File: config.mk
export PLATFORM = ihp-sg13g2
export DESIGN_NAME = gf_mult_seq_flat
export DESIGN_NICKNAME = d
export VERILOG_FILES = /design/src/rtl/gf_pkg.sv /design/src/rtl/gf_mult_seq_if.sv /design/src/rtl/gf_mult_step.sv /design/src/rtl/gf_mult_seq.sv /design/src/flat_wrapper.sv
export SDC_FILE = /design/constraint.sdc
export NUM_CORES = 1
export LEC_CHECK = 0
export ABC_AREA = 1
export CORE_MARGIN = 20
export CORE_UTILIZATION = 25
export CTS_BUF_LIST = sg13g2_buf_2 sg13g2_buf_4 sg13g2_buf_8
export DETAILED_ROUTE_END_ITERATION = 16
export DONT_BUFFER_PORTS = 1
export PLACE_DENSITY = 0.5
export SLEW_MARGIN = 15
export SYNTH_ARGS = -nofsm -noshare
export SYNTH_HDL_FRONTEND = slang
export SYNTH_SLANG_ARGS = --single-unit
File: constraint.sdc
create_clock -name clk -period 2.71 [get_ports clk]
set_clock_uncertainty 0.2 [all_clocks]
set_input_delay 0.4065 -clock clk [delete_from_list [all_inputs] [get_ports clk]]
set_output_delay 0.4065 -clock clk [all_outputs]
set_load 0.01 [all_outputs]
File: src/rtl/gf_pkg.sv
// gf_pkg: shared definitions for the iterative GF(2^M) multiplier.
//   - GF_M_DEFAULT / GF_POLY_DEFAULT : default field width and primitive polynomial
//   - gf_state_t                     : controller state encoding (IDLE/BUSY/DONE)
//   - xtime()                        : multiply-by-x with reduction, width-generic
package gf_pkg;

    localparam int          GF_M_DEFAULT    = 4;
    localparam logic [16:0] GF_POLY_DEFAULT = 17'h13;   // x^4 + x + 1

    typedef enum logic [1:0] {
        ST_IDLE = 2'd0,
        ST_BUSY = 2'd1,
        ST_DONE = 2'd2
    } gf_state_t;

    // Multiply r by x in GF(2^m). r is zero-extended to 16 bits; poly holds the
    // low m coefficients of the primitive polynomial (the x^m term is implicit).
    function automatic logic [15:0] xtime(input logic [15:0] r,
                                          input logic [15:0] poly,
                                          input int          m);
        logic [15:0] mask;
        logic [15:0] s;
        mask = 16'((17'h1 << m) - 17'h1);
        s    = (r << 1) & mask;
        if (r[4'(m - 1)]) begin
            s = s ^ (poly & mask);
        end
        return s;
    endfunction

endpackage

File: src/rtl/gf_mult_seq_if.sv
// gf_mult_seq_if: operand/result handshake bundle for gf_mult_seq.
//   in_valid/in_ready/in_a/in_b/in_acc : operand channel (producer -> multiplier)
//   out_valid/out_ready/out_c          : result channel (multiplier -> consumer)
// Handshake rule on both channels: a transfer happens on a rising clock edge
// where valid && ready are both 1; the sender holds valid and data stable until
// that edge, and valid never depends combinationally on ready.
interface gf_mult_seq_if #(
    parameter int M = gf_pkg::GF_M_DEFAULT
) ();
    logic         in_valid;
    logic         in_ready;
    logic [M-1:0] in_a;
    logic [M-1:0] in_b;
    logic         in_acc;
    logic         out_valid;
    logic         out_ready;
    logic [M-1:0] out_c;

    modport master (
        output in_valid, in_a, in_b, in_acc, out_ready,
        input  in_ready, out_valid, out_c
    );

    modport slave (
        input  in_valid, in_a, in_b, in_acc, out_ready,
        output in_ready, out_valid, out_c
    );
endinterface

File: src/rtl/gf_mult_step.sv
// gf_mult_step: one combinational MSB-first Horner step of a GF(2^M) product.
//   r      in  M  partial product so far
//   a      in  M  multiplicand
//   b_bit  in  1  current multiplier bit
//   r_next out M  xtime(r) ^ (b_bit ? a : 0)
module gf_mult_step
    import gf_pkg::*;
#(
    parameter int          M    = GF_M_DEFAULT,
    parameter logic [16:0] POLY = GF_POLY_DEFAULT
) (
    input  logic [M-1:0] r,
    input  logic [M-1:0] a,
    input  logic         b_bit,
    output logic [M-1:0] r_next
);
    always_comb begin
        r_next = M'(xtime(16'(r), POLY[15:0], M)) ^ (b_bit ? a : '0);
    end
endmodule

File: src/rtl/gf_mult_seq.sv
// gf_mult_seq: iterative GF(2^M) multiplier, one product bit per cycle.
//   clk        in   clock, rising edge
//   rst        in   synchronous active-high reset
//   bus        slave modport of gf_mult_seq_if (operand and result channels)
//   state_dbg  out  current controller state
// Optional feature macro: GF_MULT_ACC_EN adds an accumulator so that in_acc=1
// at accept XORs the product with the last delivered result.
// Latency: accept on edge E0, out_valid on edge E0+M; M+1 cycles per result
// when back-to-back.
module gf_mult_seq
    import gf_pkg::*;
#(
    parameter int          M    = GF_M_DEFAULT,
    parameter logic [16:0] POLY = GF_POLY_DEFAULT
) (
    input  logic          clk,
    input  logic          rst,
    gf_mult_seq_if.slave  bus,
    output gf_state_t     state_dbg
);
    if ((M < 2) || (M > 16) || (((POLY >> M) & 17'h1) == 17'h0)) begin : g_bad_param
        $error("gf_mult_seq: M must be 2..16 and POLY[M] must be 1");
    end

    gf_state_t    state, state_nxt;
    logic [3:0]   cnt;
    logic [M-1:0] a_q;
    logic [M-1:0] b_q;       // shifted left each step so the live bit is always the MSB
    logic [M-1:0] r_q;
    logic [M-1:0] r_next;
    logic [M-1:0] out_c_q;
    logic [M-1:0] acc_term;
    logic         accept;
    logic         out_hs;

`ifdef GF_MULT_ACC_EN
    logic         acc_flag_q;
    logic [M-1:0] acc_q;
    assign acc_term = acc_flag_q ? acc_q : '0;
`else
    assign acc_term = '0;
`endif

    gf_mult_step #(.M(M), .POLY(POLY)) u_step (
        .r      (r_q),
        .a      (a_q),
        .b_bit  (b_q[M-1]),
        .r_next (r_next)
    );

    // in_ready looks only at state and out_ready, so a result can be drained
    // and new operands loaded on the same edge.
    always_comb begin
        bus.in_ready = (state == ST_IDLE) || ((state == ST_DONE) && bus.out_ready);
        accept       = bus.in_valid && bus.in_ready;
        out_hs       = (state == ST_DONE) && bus.out_ready;
    end

    always_comb begin
        state_nxt = state;
        case (state)
            ST_IDLE: if (accept) state_nxt = ST_BUSY;
            ST_BUSY: if (cnt == 4'd0) state_nxt = ST_DONE;
            ST_DONE: begin
                if (accept)             state_nxt = ST_BUSY;
                else if (bus.out_ready) state_nxt = ST_IDLE;
            end
            default: state_nxt = ST_IDLE;
        endcase
    end

    always_ff @(posedge clk) begin
        if (rst) begin
            state   <= ST_IDLE;
            cnt     <= 4'd0;
            a_q     <= '0;
            b_q     <= '0;
            r_q     <= '0;
            out_c_q <= '0;
        end else begin
            state <= state_nxt;
            if (accept) begin
                a_q <= bus.in_a;
                b_q <= bus.in_b;
                r_q <= '0;
                cnt <= 4'(M - 1);
            end else if (state == ST_BUSY) begin
                r_q <= r_next;
                b_q <= b_q << 1;
                cnt <= cnt - 4'd1;
                if (cnt == 4'd0) begin
                    out_c_q <= r_next ^ acc_term;
                end
            end
        end
    end

`ifdef GF_MULT_ACC_EN
    always_ff @(posedge clk) begin
        if (rst) begin
            acc_flag_q <= 1'b0;
            acc_q      <= '0;
        end else begin
            if (accept) acc_flag_q <= bus.in_acc;
            if (out_hs) acc_q      <= out_c_q;
        end
    end
`endif

    assign bus.out_valid = (state == ST_DONE);
    assign bus.out_c     = out_c_q;
    assign state_dbg     = state;
endmodule

File: src/flat_wrapper.sv
// flat-port wrapper written by rule: the top's interface ports become plain ports
module gf_mult_seq_flat import gf_pkg::*;
#(
    parameter int          M    = GF_M_DEFAULT,
    parameter logic [16:0] POLY = GF_POLY_DEFAULT
)
  (clk, rst, state_dbg, bus_in_valid, bus_in_a, bus_in_b, bus_in_acc, bus_out_ready, bus_in_ready, bus_out_valid, bus_out_c);
  gf_mult_seq_if #(.M(M)) bus_i ();
  input  logic clk;
  input  logic rst;
  output gf_state_t state_dbg;
  input wire logic [$bits(bus_i.in_valid)-1:0] bus_in_valid;
  input wire logic [$bits(bus_i.in_a)-1:0] bus_in_a;
  input wire logic [$bits(bus_i.in_b)-1:0] bus_in_b;
  input wire logic [$bits(bus_i.in_acc)-1:0] bus_in_acc;
  input wire logic [$bits(bus_i.out_ready)-1:0] bus_out_ready;
  output wire logic [$bits(bus_i.in_ready)-1:0] bus_in_ready;
  output wire logic [$bits(bus_i.out_valid)-1:0] bus_out_valid;
  output wire logic [$bits(bus_i.out_c)-1:0] bus_out_c;
  assign bus_i.in_valid = bus_in_valid;
  assign bus_i.in_a = bus_in_a;
  assign bus_i.in_b = bus_in_b;
  assign bus_i.in_acc = bus_in_acc;
  assign bus_i.out_ready = bus_out_ready;
  assign bus_in_ready = bus_i.in_ready;
  assign bus_out_valid = bus_i.out_valid;
  assign bus_out_c = bus_i.out_c;
  gf_mult_seq #(.M(M), .POLY(POLY)) u_core (.clk(clk), .rst(rst), .bus(bus_i), .state_dbg(state_dbg));
endmodule
==> reports/summary.txt, run 1 <==
result of the run: finished clean
number of antenna violations at the first check in global routing: 0
crit path DAT: 1290 ps
slew of the pin with the lowest slew margin: 412 ps
violation count after the first detailed-route iteration: 21
DR DRC count: 0
global-route congestion overflow total: 0
Mapped Cells: 133
leakage power: 355 nW
max-slew violation count: 0
wire length on Metal2: 1720 um
placed wire-length estimate: 2700 um
class of the tightest hold or removal check: input port to register
Max Fclk: 707 MHz
number of diodes: 0
share of synthesized cell area in and, or, nand and nor gates: 0.239
fraction of synthesized cell area in xor and xnor cells: 0.0420
mean cell area of the mapped netlist: 15.6 um^2
largest family of logic cells by synthesized area: simple AND/OR/NAND/NOR gates
TritonCTS clock tree: built
GR Util All Layers: 0.0291
areal power density over the cells: 305 mW/mm^2
Pre-Repair DR Iteration Count: 4
via-per-instance ratio: 5.41
post-CTS sizing: 0
Clock Latency Late Sink: 190 ps
mux cell area share after synthesis: 0
clock-pin slew reported for the worst setup and hold paths after clock tree synthesis: 40 ps
hold-fix buffer count after cts: 0
area enclosed by the die boundary: 0.0172 mm^2
total vias in the final route: 866
cell types with the largest area share after synthesis: sg13g2_dfrbpq_1 (52%), sg13g2_nand2_1 (8.4%), sg13g2_a21oi_1 (7.0%)
share of the yosys chip area belonging to registers: 0.519
startpoint type of the worst setup path: register
Tapcell Cnt: 0
cell area after synthesis: 0.00208 mm^2
number of rows in the core area: 23
total negative setup slack: 0 ps
area fraction in compound gates after synthesis: 0.102
Detailed Route WL: 3350 um
share of the clock period used by the worst path: 0.522
routed wire length per instance: 20.9 um
Antenna Nets Post-Route: 0
routed length on Metal3: 1590 um
CTS H-tree depth: 2
max-fanout violation count: 0
most frequent cell after synthesis: sg13g2_nand2_1
worst path required time: 2580 ps
Max stage delay on crit path: 380 ps
count of endpoints failing hold in the final timing report: 0
register bit count reported by yosys: 22
Post-CTS Setup Repair Bufs: 0
Sinks on Clock Net: 22
placement-stage worst setup slack: 1310 ps
number of buffers inserted during clock tree synthesis: 5
initial standard-cell utilization of the core: 0.263
most used standard cells in the synthesized netlist: sg13g2_nand2_1 (24), sg13g2_dfrbpq_1 (22), sg13g2_a21oi_1 (16), sg13g2_nor2_1 (16), sg13g2_inv_1 (10)
number of synthesis warnings: 1
vias in the first global route: 913
worst-path fanout max: 8
Max Buffers Root-to-Sink: 2
die extent in x: 131 um
worst slew margin relative to its limit: 0.836
Layout Cell Area excl Fill: 0.00226 mm^2
Total Nets Final: 173
number of standard cells in the layout, taps in and fillers out: 160
RSZ-0062 raised after global routing: no
port buffer count: 0
largest area contributor in the netlist: sg13g2_dfrbpq_1
placed instance area: 0.00217 mm^2
maxcap violations: 0
total I/O pin count: 21
wire length of the first global-routing pass: 5560 um
class of the most critical setup path: register to register
Area growth, synth to finish: 8.74%
Post-Place Cells: 153
Floorplan Core Area: 0.00789 mm^2
clk root buf: sg13g2_buf_4
worst vdd rail ir drop: 0.00214 V
Metal4 routed wirelength: 36 um
post-route setup slack: 1300 ps
placer congestion estimate: 0.483
CP Cell Sequence: inv_8 > nor2_2 > nand3_1 > nand2b_1 > nand2_1 > nor2_1
maximum number of pins on one net before global-route repair: 14
portion of synthesized cell area occupied by the leading cell type: 0.519
Unique masters post-synth: 23
chip height: 131 um
CP endpoint kind: register
layout cell share with drive strength beyond 1: 0.0938
Setup Viol. Count Final: 0
CP max-delay cell: sg13g2_nand3_1
clock period minus worst slack: 1410 ps
ys flop type: sg13g2_dfrbpq_1
fill count: 546
## final timing paths
path	from	end	slack [ps]	depth (start not counted)
setup / recovery	u_core.state_dbg[0]$_SDFFE_PP0P_	u_core.bus.out_c[1]$_SDFFE_PP0P_	1300	6
hold / removal	rst	u_core.state_dbg[1]$_SDFFE_PP0P_	60	1
setup reg to reg	u_core.state_dbg[0]$_SDFFE_PP0P_	u_core.bus.out_c[1]$_SDFFE_PP0P_	1300	6
hold reg to reg	u_core.a_q[3]$_SDFFE_PP0P_	u_core.a_q[3]$_SDFFE_PP0P_	90	2
## placed cells by master (no fill, tap or decap), drive strengths merged
master,Yosys,final
nand2,26,26
xnor2,4,4
nor2b,1,1
xor2,2,2
nand3,6,6
buf,5,9
nand4,3,3
a21oi,16,16
a21o,1,1
nor2,19,19
inv,15,17
o21ai,6,6
dfrbpq,22,22
tiehi,1,22
nor3,4,4
nand2b,2,2
## power by group
| part | internal, mW | switching, mW |
|---|---|---|
| registers | 0.470 | 0.0140 |
| logic | 0.0227 | 0.0412 |
| clock network | 0.0702 | 0.0707 |
| total | 0.563 | 0.126 |
## cells by family (layout without fill, tap and decap cells)
group	count (synthesis)	in the layout
XOR/XNOR	6	6
AND/OR/NAND/NOR	61	61
other	1	22
flip-flops	22	22
buffers and inverters	20	26
AO/OA/AOI/OAI	23	23
## registers in the layout, summed over array words and instances (netlist names)
register,count
u_core.bus.out_c,4
u_core.cnt,4
u_core.state_dbg,2
u_core.r_q,4
u_core.b_q,4
u_core.a_q,4
## per-stage QoR
stage / power (mW) / util / hold slack (ps)
6_report: 0.689 / 0.286 / 64.2
5_1_grt: 0.717 / 0.286 / 57.7
4_1_cts: 0.697 / 0.286 / 62.2
3_5_place_dp: 0.554 / 0.276 / 84.9
3_3_place_gp: 0.551 / 0.276 / 79.2
2_1_floorplan: 0.545 / - / 65.3
## layout make-up
| type | instances | area [um^2] | area share |
|---|---|---|---|
| inverter | 15 | 112 | 0.0498 |
| sequential | 22 | 1080 | 0.477 |
| clock inverter | 2 | 10.9 | 0.00482 |
| multi-input combinational | 90 | 795 | 0.352 |
| tie | 22 | 160 | 0.0707 |
| clock buffer | 5 | 72.6 | 0.0322 |
| timing repair buffer | 4 | 29.0 | 0.0129 |
## layer usage
metal | share of wire | vias to the layer above | GRT usage
Metal5 | 0 | - | 0
Metal4 | 0.011 | 0 | 0
Metal3 | 0.48 | 12 | 0.0497
Metal2 | 0.51 | 381 | 0.0689
Metal1 | - | 473 | -
## critical path: cells and delay by family (launching register included)
kind / cells / cell delay [ps]
simple gates: 5 / 730
flops: 1 / 300
buf+inv: 1 / 60
(Power assumes the default switching activity.)
==> run 2: changes to the inputs <==
- PLACE_DENSITY: 0.5 -> 0.51
- clock period: 2.71 -> 1.2 ns (I/O delays scaled with it)
==> run 2 against run 1 <==
Effect of this change: fmax rose by 28%; worst setup slack got worse by 1200 ps; sequential power rose by 130%; hold slack got worse by 58 ps; routed wire length rose by 4.4%.
==> reports/summary.txt, run 2 (synthesized netlist as in run 1, its figures left out) <==
maxcap violations: 0 (unchanged)
Tapcell Cnt: 0 (unchanged)
tightest hold margin: 5.96 ps (-58.3 ps)
max-fanout violation count: 0 (unchanged)
number of buffers inserted during clock tree synthesis: 5 (unchanged)
placer congestion estimate: 0.481 (-0.29%)
Setup crit end: u_core.bus.out_c[3]$_SDFFE_PP0P_
startpoint type of the worst setup path: register
Detailed Route WL: 3500 um (+4.4%)
TritonCTS clock tree: built
Max Buffers Root-to-Sink: 2 (unchanged)
worst vdd rail ir drop: 0.0111 V (+420%)
Setup Viol. Count Final: 0 (unchanged)
number of antenna violations at the first check in global routing: 0 (unchanged)
layout cell share with drive strength beyond 1: 0.120 (+0.0262)
DR DRC count: 0 (unchanged)
Sinks on Clock Net: 22 (unchanged)
clock-pin slew reported for the worst setup and hold paths after clock tree synthesis: 50 ps (about the same)
Total Nets Final: 188 (+8.7%)
slew of the pin with the lowest slew margin: 184 ps (-228 ps)
max layer used: Metal4
launching element of the worst setup path: u_core.state_dbg[0]$_SDFFE_PP0P_
Antenna Nets Post-Route: 0 (unchanged)
capturing point of the worst reg2reg path: u_core.bus.out_c[3]$_SDFFE_PP0P_
class of the most critical setup path: register to register
internal reg-to-reg setup slack: 90 ps (-1200 ps)
RR Startpoint: u_core.state_dbg[0]$_SDFFE_PP0P_
vias in the first global route: 938 (+2.7%)
initial standard-cell utilization of the core: 0.263 (unchanged)
Pre-Repair DR Iteration Count: 4 (unchanged)
placed instance area: 0.00221 mm^2 (+1.8%)
CTS H-tree depth: 2 (unchanged)
wire length of the first global-routing pass: 5570 um (+0.13%)
worst-path fanout max: 7 (-1)
number of rows in the core area: 23 (unchanged)
depth of the worst register-to-register path: 7 (+1)
CP endpoint kind: register
routed wire length per instance: 20.0 um (-4.6%)
crit path DAT: 960 ps (-330 ps)
share of the clock period used by the worst path: 0.923 (+0.401)
Floorplan Core Area: 0.00789 mm^2 (unchanged)
Metal4 routed wirelength: 41 um (+14%)
worst path required time: 1050 ps (-1530 ps)
clk root buf: sg13g2_buf_4
number of diodes: 0 (unchanged)
final core utilization: 0.312 (+0.0255)
routed length on Metal3: 1460 um (-8.2%)
areal power density over the cells: 649 mW/mm^2 (+110%)
RSZ-0062 raised after global routing: no
port buffer count: 0 (unchanged)
total negative setup slack: 0 ps (unchanged)
chip height: 131 um (unchanged)
total I/O pin count: 21 (unchanged)
global-route congestion overflow total: 0 (unchanged)
count of endpoints failing hold in the final timing report: 0 (unchanged)
most common library cell in the layout ignoring fill and taps: sg13g2_nand2_1
leakage power: 344 nW (-3.0%)
max-slew violation count: 0 (unchanged)
Max Fclk: 902 MHz (+28%)
GR Util All Layers: 0.0293 (+0.000176)
class of the tightest hold or removal check: input port to register
most used cells in the layout excluding fill and tap cells: sg13g2_nand2_1 (24), sg13g2_tiehi (22), sg13g2_dfrbpq_1 (20), sg13g2_nor2_1 (16), sg13g2_a21oi_1 (16)
wire length on Metal2: 1990 um (+16%)
area enclosed by the die boundary: 0.0172 mm^2 (unchanged)
worst slew margin relative to its limit: 0.927 (+0.0909)
placed wire-length estimate: 2690 um (-0.60%)
violation count after the first detailed-route iteration: 32 (+52%)
Clock Latency Late Sink: 190 ps (about the same)
via-per-instance ratio: 5.13 (-5.3%)
Area growth, synth to finish: 18.4%
die extent in x: 131 um (unchanged)
result of the run: finished clean
Layout Cell Area excl Fill: 0.00246 mm^2 (+8.9%)
total vias in the final route: 897 (+3.6%)
maximum number of pins on one net before global-route repair: 14 (unchanged)
clock period minus worst slack: 1110 ps (-307 ps)
## run 2: how the worst min path moves through the flow
| stage | depth (start not counted) | end | start | slack [ps] |
|---|---|---|---|---|
| 2_1_floorplan | 1 | u_core.bus.out_c[2]$_SDFFE_PP0P_ | rst | 40 |
| 3_3_place_gp | 1 | u_core.b_q[0]$_SDFFE_PP0P_ | rst | 40 |
| 3_5_place_dp | 1 | u_core.b_q[0]$_SDFFE_PP0P_ | rst | 50 |
| 4_1_cts | 3 | u_core.b_q[2]$_SDFFE_PP0P_ | bus_in_valid | 4 |
| 5_1_grt | 4 | u_core.b_q[1]$_SDFFE_PP0P_ | bus_in_b[1] | 30 |
| 6_report | 3 | u_core.b_q[2]$_SDFFE_PP0P_ | bus_in_valid | 6 |
## run 2: worst max-delay path, cell delays in order, from the launching register on
cell and delay [ps]:
sg13g2_dfrbpq_2 230, sg13g2_inv_8 40, sg13g2_nor2_2 80, sg13g2_nand3_1 110, sg13g2_buf_2 160, sg13g2_inv_4 40, sg13g2_nor2_1 30, sg13g2_nor3_1 80
## run 2: power breakdown
part,total (mW),switching [mW],internal [mW]
Clock,0.327,0.168,0.159
Sequential,1.09,0.0299,1.06
Combinational,0.176,0.103,0.0734
Total,1.60,0.301,1.29
## run 2: cell type report
cell class | instances | area, um^2
clock inverter | 2 | 10.9
timing repair buffer | 19 | 220
inverter | 15 | 112
tie | 22 | 160
multi-input combinational | 90 | 802
fill | 545 | 5430
clock buffer | 5 | 72.6
sequential | 22 | 1080
## run 2: repair_timing
| action | CTS | global route |
|---|---|---|
| setup buffers | 0 | 1 |
| hold buffers | 8 | 0 |
| pin swaps | 0 | 1 |
| setup endpoints to repair | 2 | 13 |
| endpoints found under the hold margin | 22 | 0 |
| cloned | 0 | 0 |
| resized for setup | 1 | 5 |
## run 2: through the flow
stage | worst slack [ps] | std cells | power [mW]
6_report | 92.0 | 175 | 1.60
5_1_grt | 1.20 | 175 | 1.66
4_1_cts | 15.4 | 173 | 1.60
3_5_place_dp | 12.0 | 158 | 1.26
3_3_place_gp | 29.0 | 158 | 1.25
2_1_floorplan | 182 | 154 | 1.23
## run 2: layer usage
layer,up-vias,global-route usage
Metal5,-,0
Metal4,0,0
Metal3,6,0.0446
Metal2,387,0.0766
Metal1,504,-
==> run 3: changes to the inputs <==
==> constraint.sdc (replaced) <==
create_clock -name clk -period 1.2 [get_ports clk]
set_clock_uncertainty 0.2 [all_clocks]
set_input_delay 0.12 -clock clk [delete_from_list [all_inputs] [get_ports clk]]
set_output_delay 0.12 -clock clk [all_outputs]
set_load 0.01 [all_outputs]
==> run 3 against run 2 <==
Effect of this change: critical path type is now input port to register; largest power group unchanged; largest cell class unchanged; worst setup slack worse by 12 ps; hold slack better by 15 ps; highest routed layer unchanged; via count up 2.1%.
==> reports/summary.txt, run 3 (synthesized netlist as in run 1, its figures left out) <==
die extent in x: 131 um (unchanged)
DR DRC count: 0 (unchanged)
areal power density over the cells: 635 mW/mm^2 (-2.2%)
Max stage delay on crit path: 360 ps (+130 ps)
most common library cell in the layout ignoring fill and taps: sg13g2_nand2_1
Setup Viol. Count Final: 0 (unchanged)
CP Cell Sequence: dlygate4sd3_1 > buf_1 > buf_4 > nor2_1 > inv_2 > a21oi_1
vias in the first global route: 974 (+3.8%)
Tapcell Cnt: 0 (unchanged)
total I/O pin count: 21 (unchanged)
Antenna Nets Post-Route: 0 (unchanged)
class of the most critical setup path: input port to register
Max Buffers Root-to-Sink: 2 (unchanged)
leakage power: 343 nW (-0.24%)
startpoint type of the worst setup path: input port
wire length of the first global-routing pass: 5680 um (+2.1%)
Post-Place Cells: 158 (unchanged)
CP endpoint kind: register
clk root buf: sg13g2_buf_4
Total Nets Final: 193 (+2.7%)
result of the run: finished clean
most used cells in the layout excluding fill and tap cells: sg13g2_nand2_1 (24), sg13g2_tiehi (22), sg13g2_dfrbpq_1 (20), sg13g2_nor2_1 (16), sg13g2_a21oi_1 (16)
max-fanout violation count: 0 (unchanged)
placed wire-length estimate: 2750 um (+2.5%)
count of endpoints failing hold in the final timing report: 0 (unchanged)
Min-Delay Startpoint: bus_out_ready
maxcap violations: 0 (unchanged)
number of rows in the core area: 23 (unchanged)
TritonCTS clock tree: built
total vias in the final route: 916 (+2.1%)
total negative setup slack: 0 ps (unchanged)
worst slew margin relative to its limit: 0.921 (-0.00559)
chip height: 131 um (unchanged)
Pre-Repair DR Iteration Count: 4 (unchanged)
class of the tightest hold or removal check: input port to register
worst-path fanout max: 8 (+1)
RR Startpoint: u_core.state_dbg[0]$_SDFFE_PP0P_
placer congestion estimate: 0.481 (-0.12%)
share of the clock period used by the worst path: 0.933 (+0.00986)
number of diodes: 0 (unchanged)
clock-pin slew reported for the worst setup and hold paths after clock tree synthesis: 40 ps (about the same)
number of antenna violations at the first check in global routing: 0 (unchanged)
port buffer count: 0 (unchanged)
worst path required time: 1060 ps (about the same)
maximum number of pins on one net before global-route repair: 14 (unchanged)
Hold Path Cell Cnt: 5 (+2)
layout cell share with drive strength beyond 1: 0.111 (-0.00889)
global-route congestion overflow total: 0 (unchanged)
violation count after the first detailed-route iteration: 38 (+19%)
number of standard cells in the layout, taps in and fillers out: 180 (+2.9%)
crit path DAT: 980 ps (+20 ps)
area enclosed by the die boundary: 0.0172 mm^2 (unchanged)
RSZ-0062 raised after global routing: no
register area: 0.00108 mm^2 (unchanged)
initial standard-cell utilization of the core: 0.263 (unchanged)
Multi-input gate area: 795 um^2 (-0.91%)
number of buffers inserted during clock tree synthesis: 5 (unchanged)
Clock Latency Late Sink: 190 ps (about the same)
via-per-instance ratio: 5.09 (-0.72%)
max-slew violation count: 0 (unchanged)
CTS H-tree depth: 2 (unchanged)
Floorplan Core Area: 0.00789 mm^2 (unchanged)
Area growth, synth to finish: 21.2%
depth of the worst register-to-register path: 7 (unchanged)
internal reg-to-reg setup slack: 90 ps (about the same)
routed wire length per instance: 19.4 um (-2.9%)
slew of the pin with the lowest slew margin: 198 ps (+14.0 ps)
GR Util All Layers: 0.0301 (+0.000819)
Sinks on Clock Net: 22 (unchanged)
fill count: 536 (-1.7%)
capturing point of the worst reg2reg path: u_core.bus.out_c[1]$_SDFFE_PP0P_
clock period minus worst slack: 1120 ps (+11.8 ps)
Detailed Route WL: 3490 um (-0.14%)
CP max-delay cell: sg13g2_dlygate4sd3_1
Max Fclk: 893 MHz (-1.1%)
worst vdd rail ir drop: 0.00529 V (-52%)
worst hold path endpoint: u_core.b_q[1]$_SDFFE_PP0P_
==> run 3: cell types whose count changed in the layout (fill, tap and decap cells not counted), sizes merged <==
cell / change
buf: +2
dlygate4sd3: +4
dlygate4sd2: -1
==> run 3: area by class of cell <==
type,count,share of cell area
clock buffer,5,0.0288
clock inverter,2,0.00433
inverter,15,0.0447
multi-input combinational,90,0.316
sequential,22,0.430
tie,22,0.0634
timing repair buffer,24,0.113
==> run 3: worst max path at each step <==
stage,cells after the start,slack (ps),from,to
finish,6,80,rst,u_core.cnt[3]$_SDFFE_PP0P_
global route,7,10,u_core.state_dbg[0]$_SDFFE_PP0P_,u_core.bus.out_c[2]$_SDFFE_PP0P_
CTS,7,10,u_core.state_dbg[0]$_SDFFE_PP0P_,u_core.bus.out_c[1]$_SDFFE_PP0P_
detailed placement,7,40,u_core.state_dbg[0]$_SDFFE_PP0P_,u_core.bus.out_c[1]$_SDFFE_PP0P_
global placement,7,40,u_core.state_dbg[0]$_SDFFE_PP0P_,u_core.bus.out_c[1]$_SDFFE_PP0P_
floorplan,7,180,u_core.state_dbg[0]$_SDFFE_PP0P_,u_core.bus.out_c[1]$_SDFFE_PP0P_
==> run 3: worst max-delay path: cells and delay by family <==
family                 cells  cell delay, ps
AOI/OAI and AO/OA          1              70
buffers and inverters      4             680
and+or+nand+nor            1             100
==> run 3: through the flow <==
step	instance area (um^2)	worst slack (ps)	utilization	power, mW	hold slack [ps]
3_5_place_dp	2210	41.9	0.281	1.26	-16.3
6_report	2520	80.1	0.319	1.60	21.5
4_1_cts	2480	10.8	0.314	1.61	12.0
5_1_grt	2520	10.5	0.319	1.66	36.1
2_1_floorplan	2230	182	-	1.23	-21.3
3_3_place_gp	2210	38.3	0.281	1.25	-16.6
==> run 3: layer usage <==
metal / GRT usage / wire [um] / up-vias
Metal2: 0.0782 / 2010 / 398
Metal5: 0 / 0 / -
Metal3: 0.0462 / 1460 / 6
Metal4: 0 / 22 / 0
Metal1: - / - / 512
==> run 3: repair_timing <==
item,CTS,global route
hold endpoints to repair,22,0
setup buffers,0,2
gates resized for setup,0,4
endpoints found under the setup margin,0,12
hold buffers,11,0
==> run 3: report_power, final <==
part	switching [mW]	internal, mW
clock	0.163	0.159
combinational	0.104	0.0800
sequential	0.0292	1.06
total	0.296	1.30
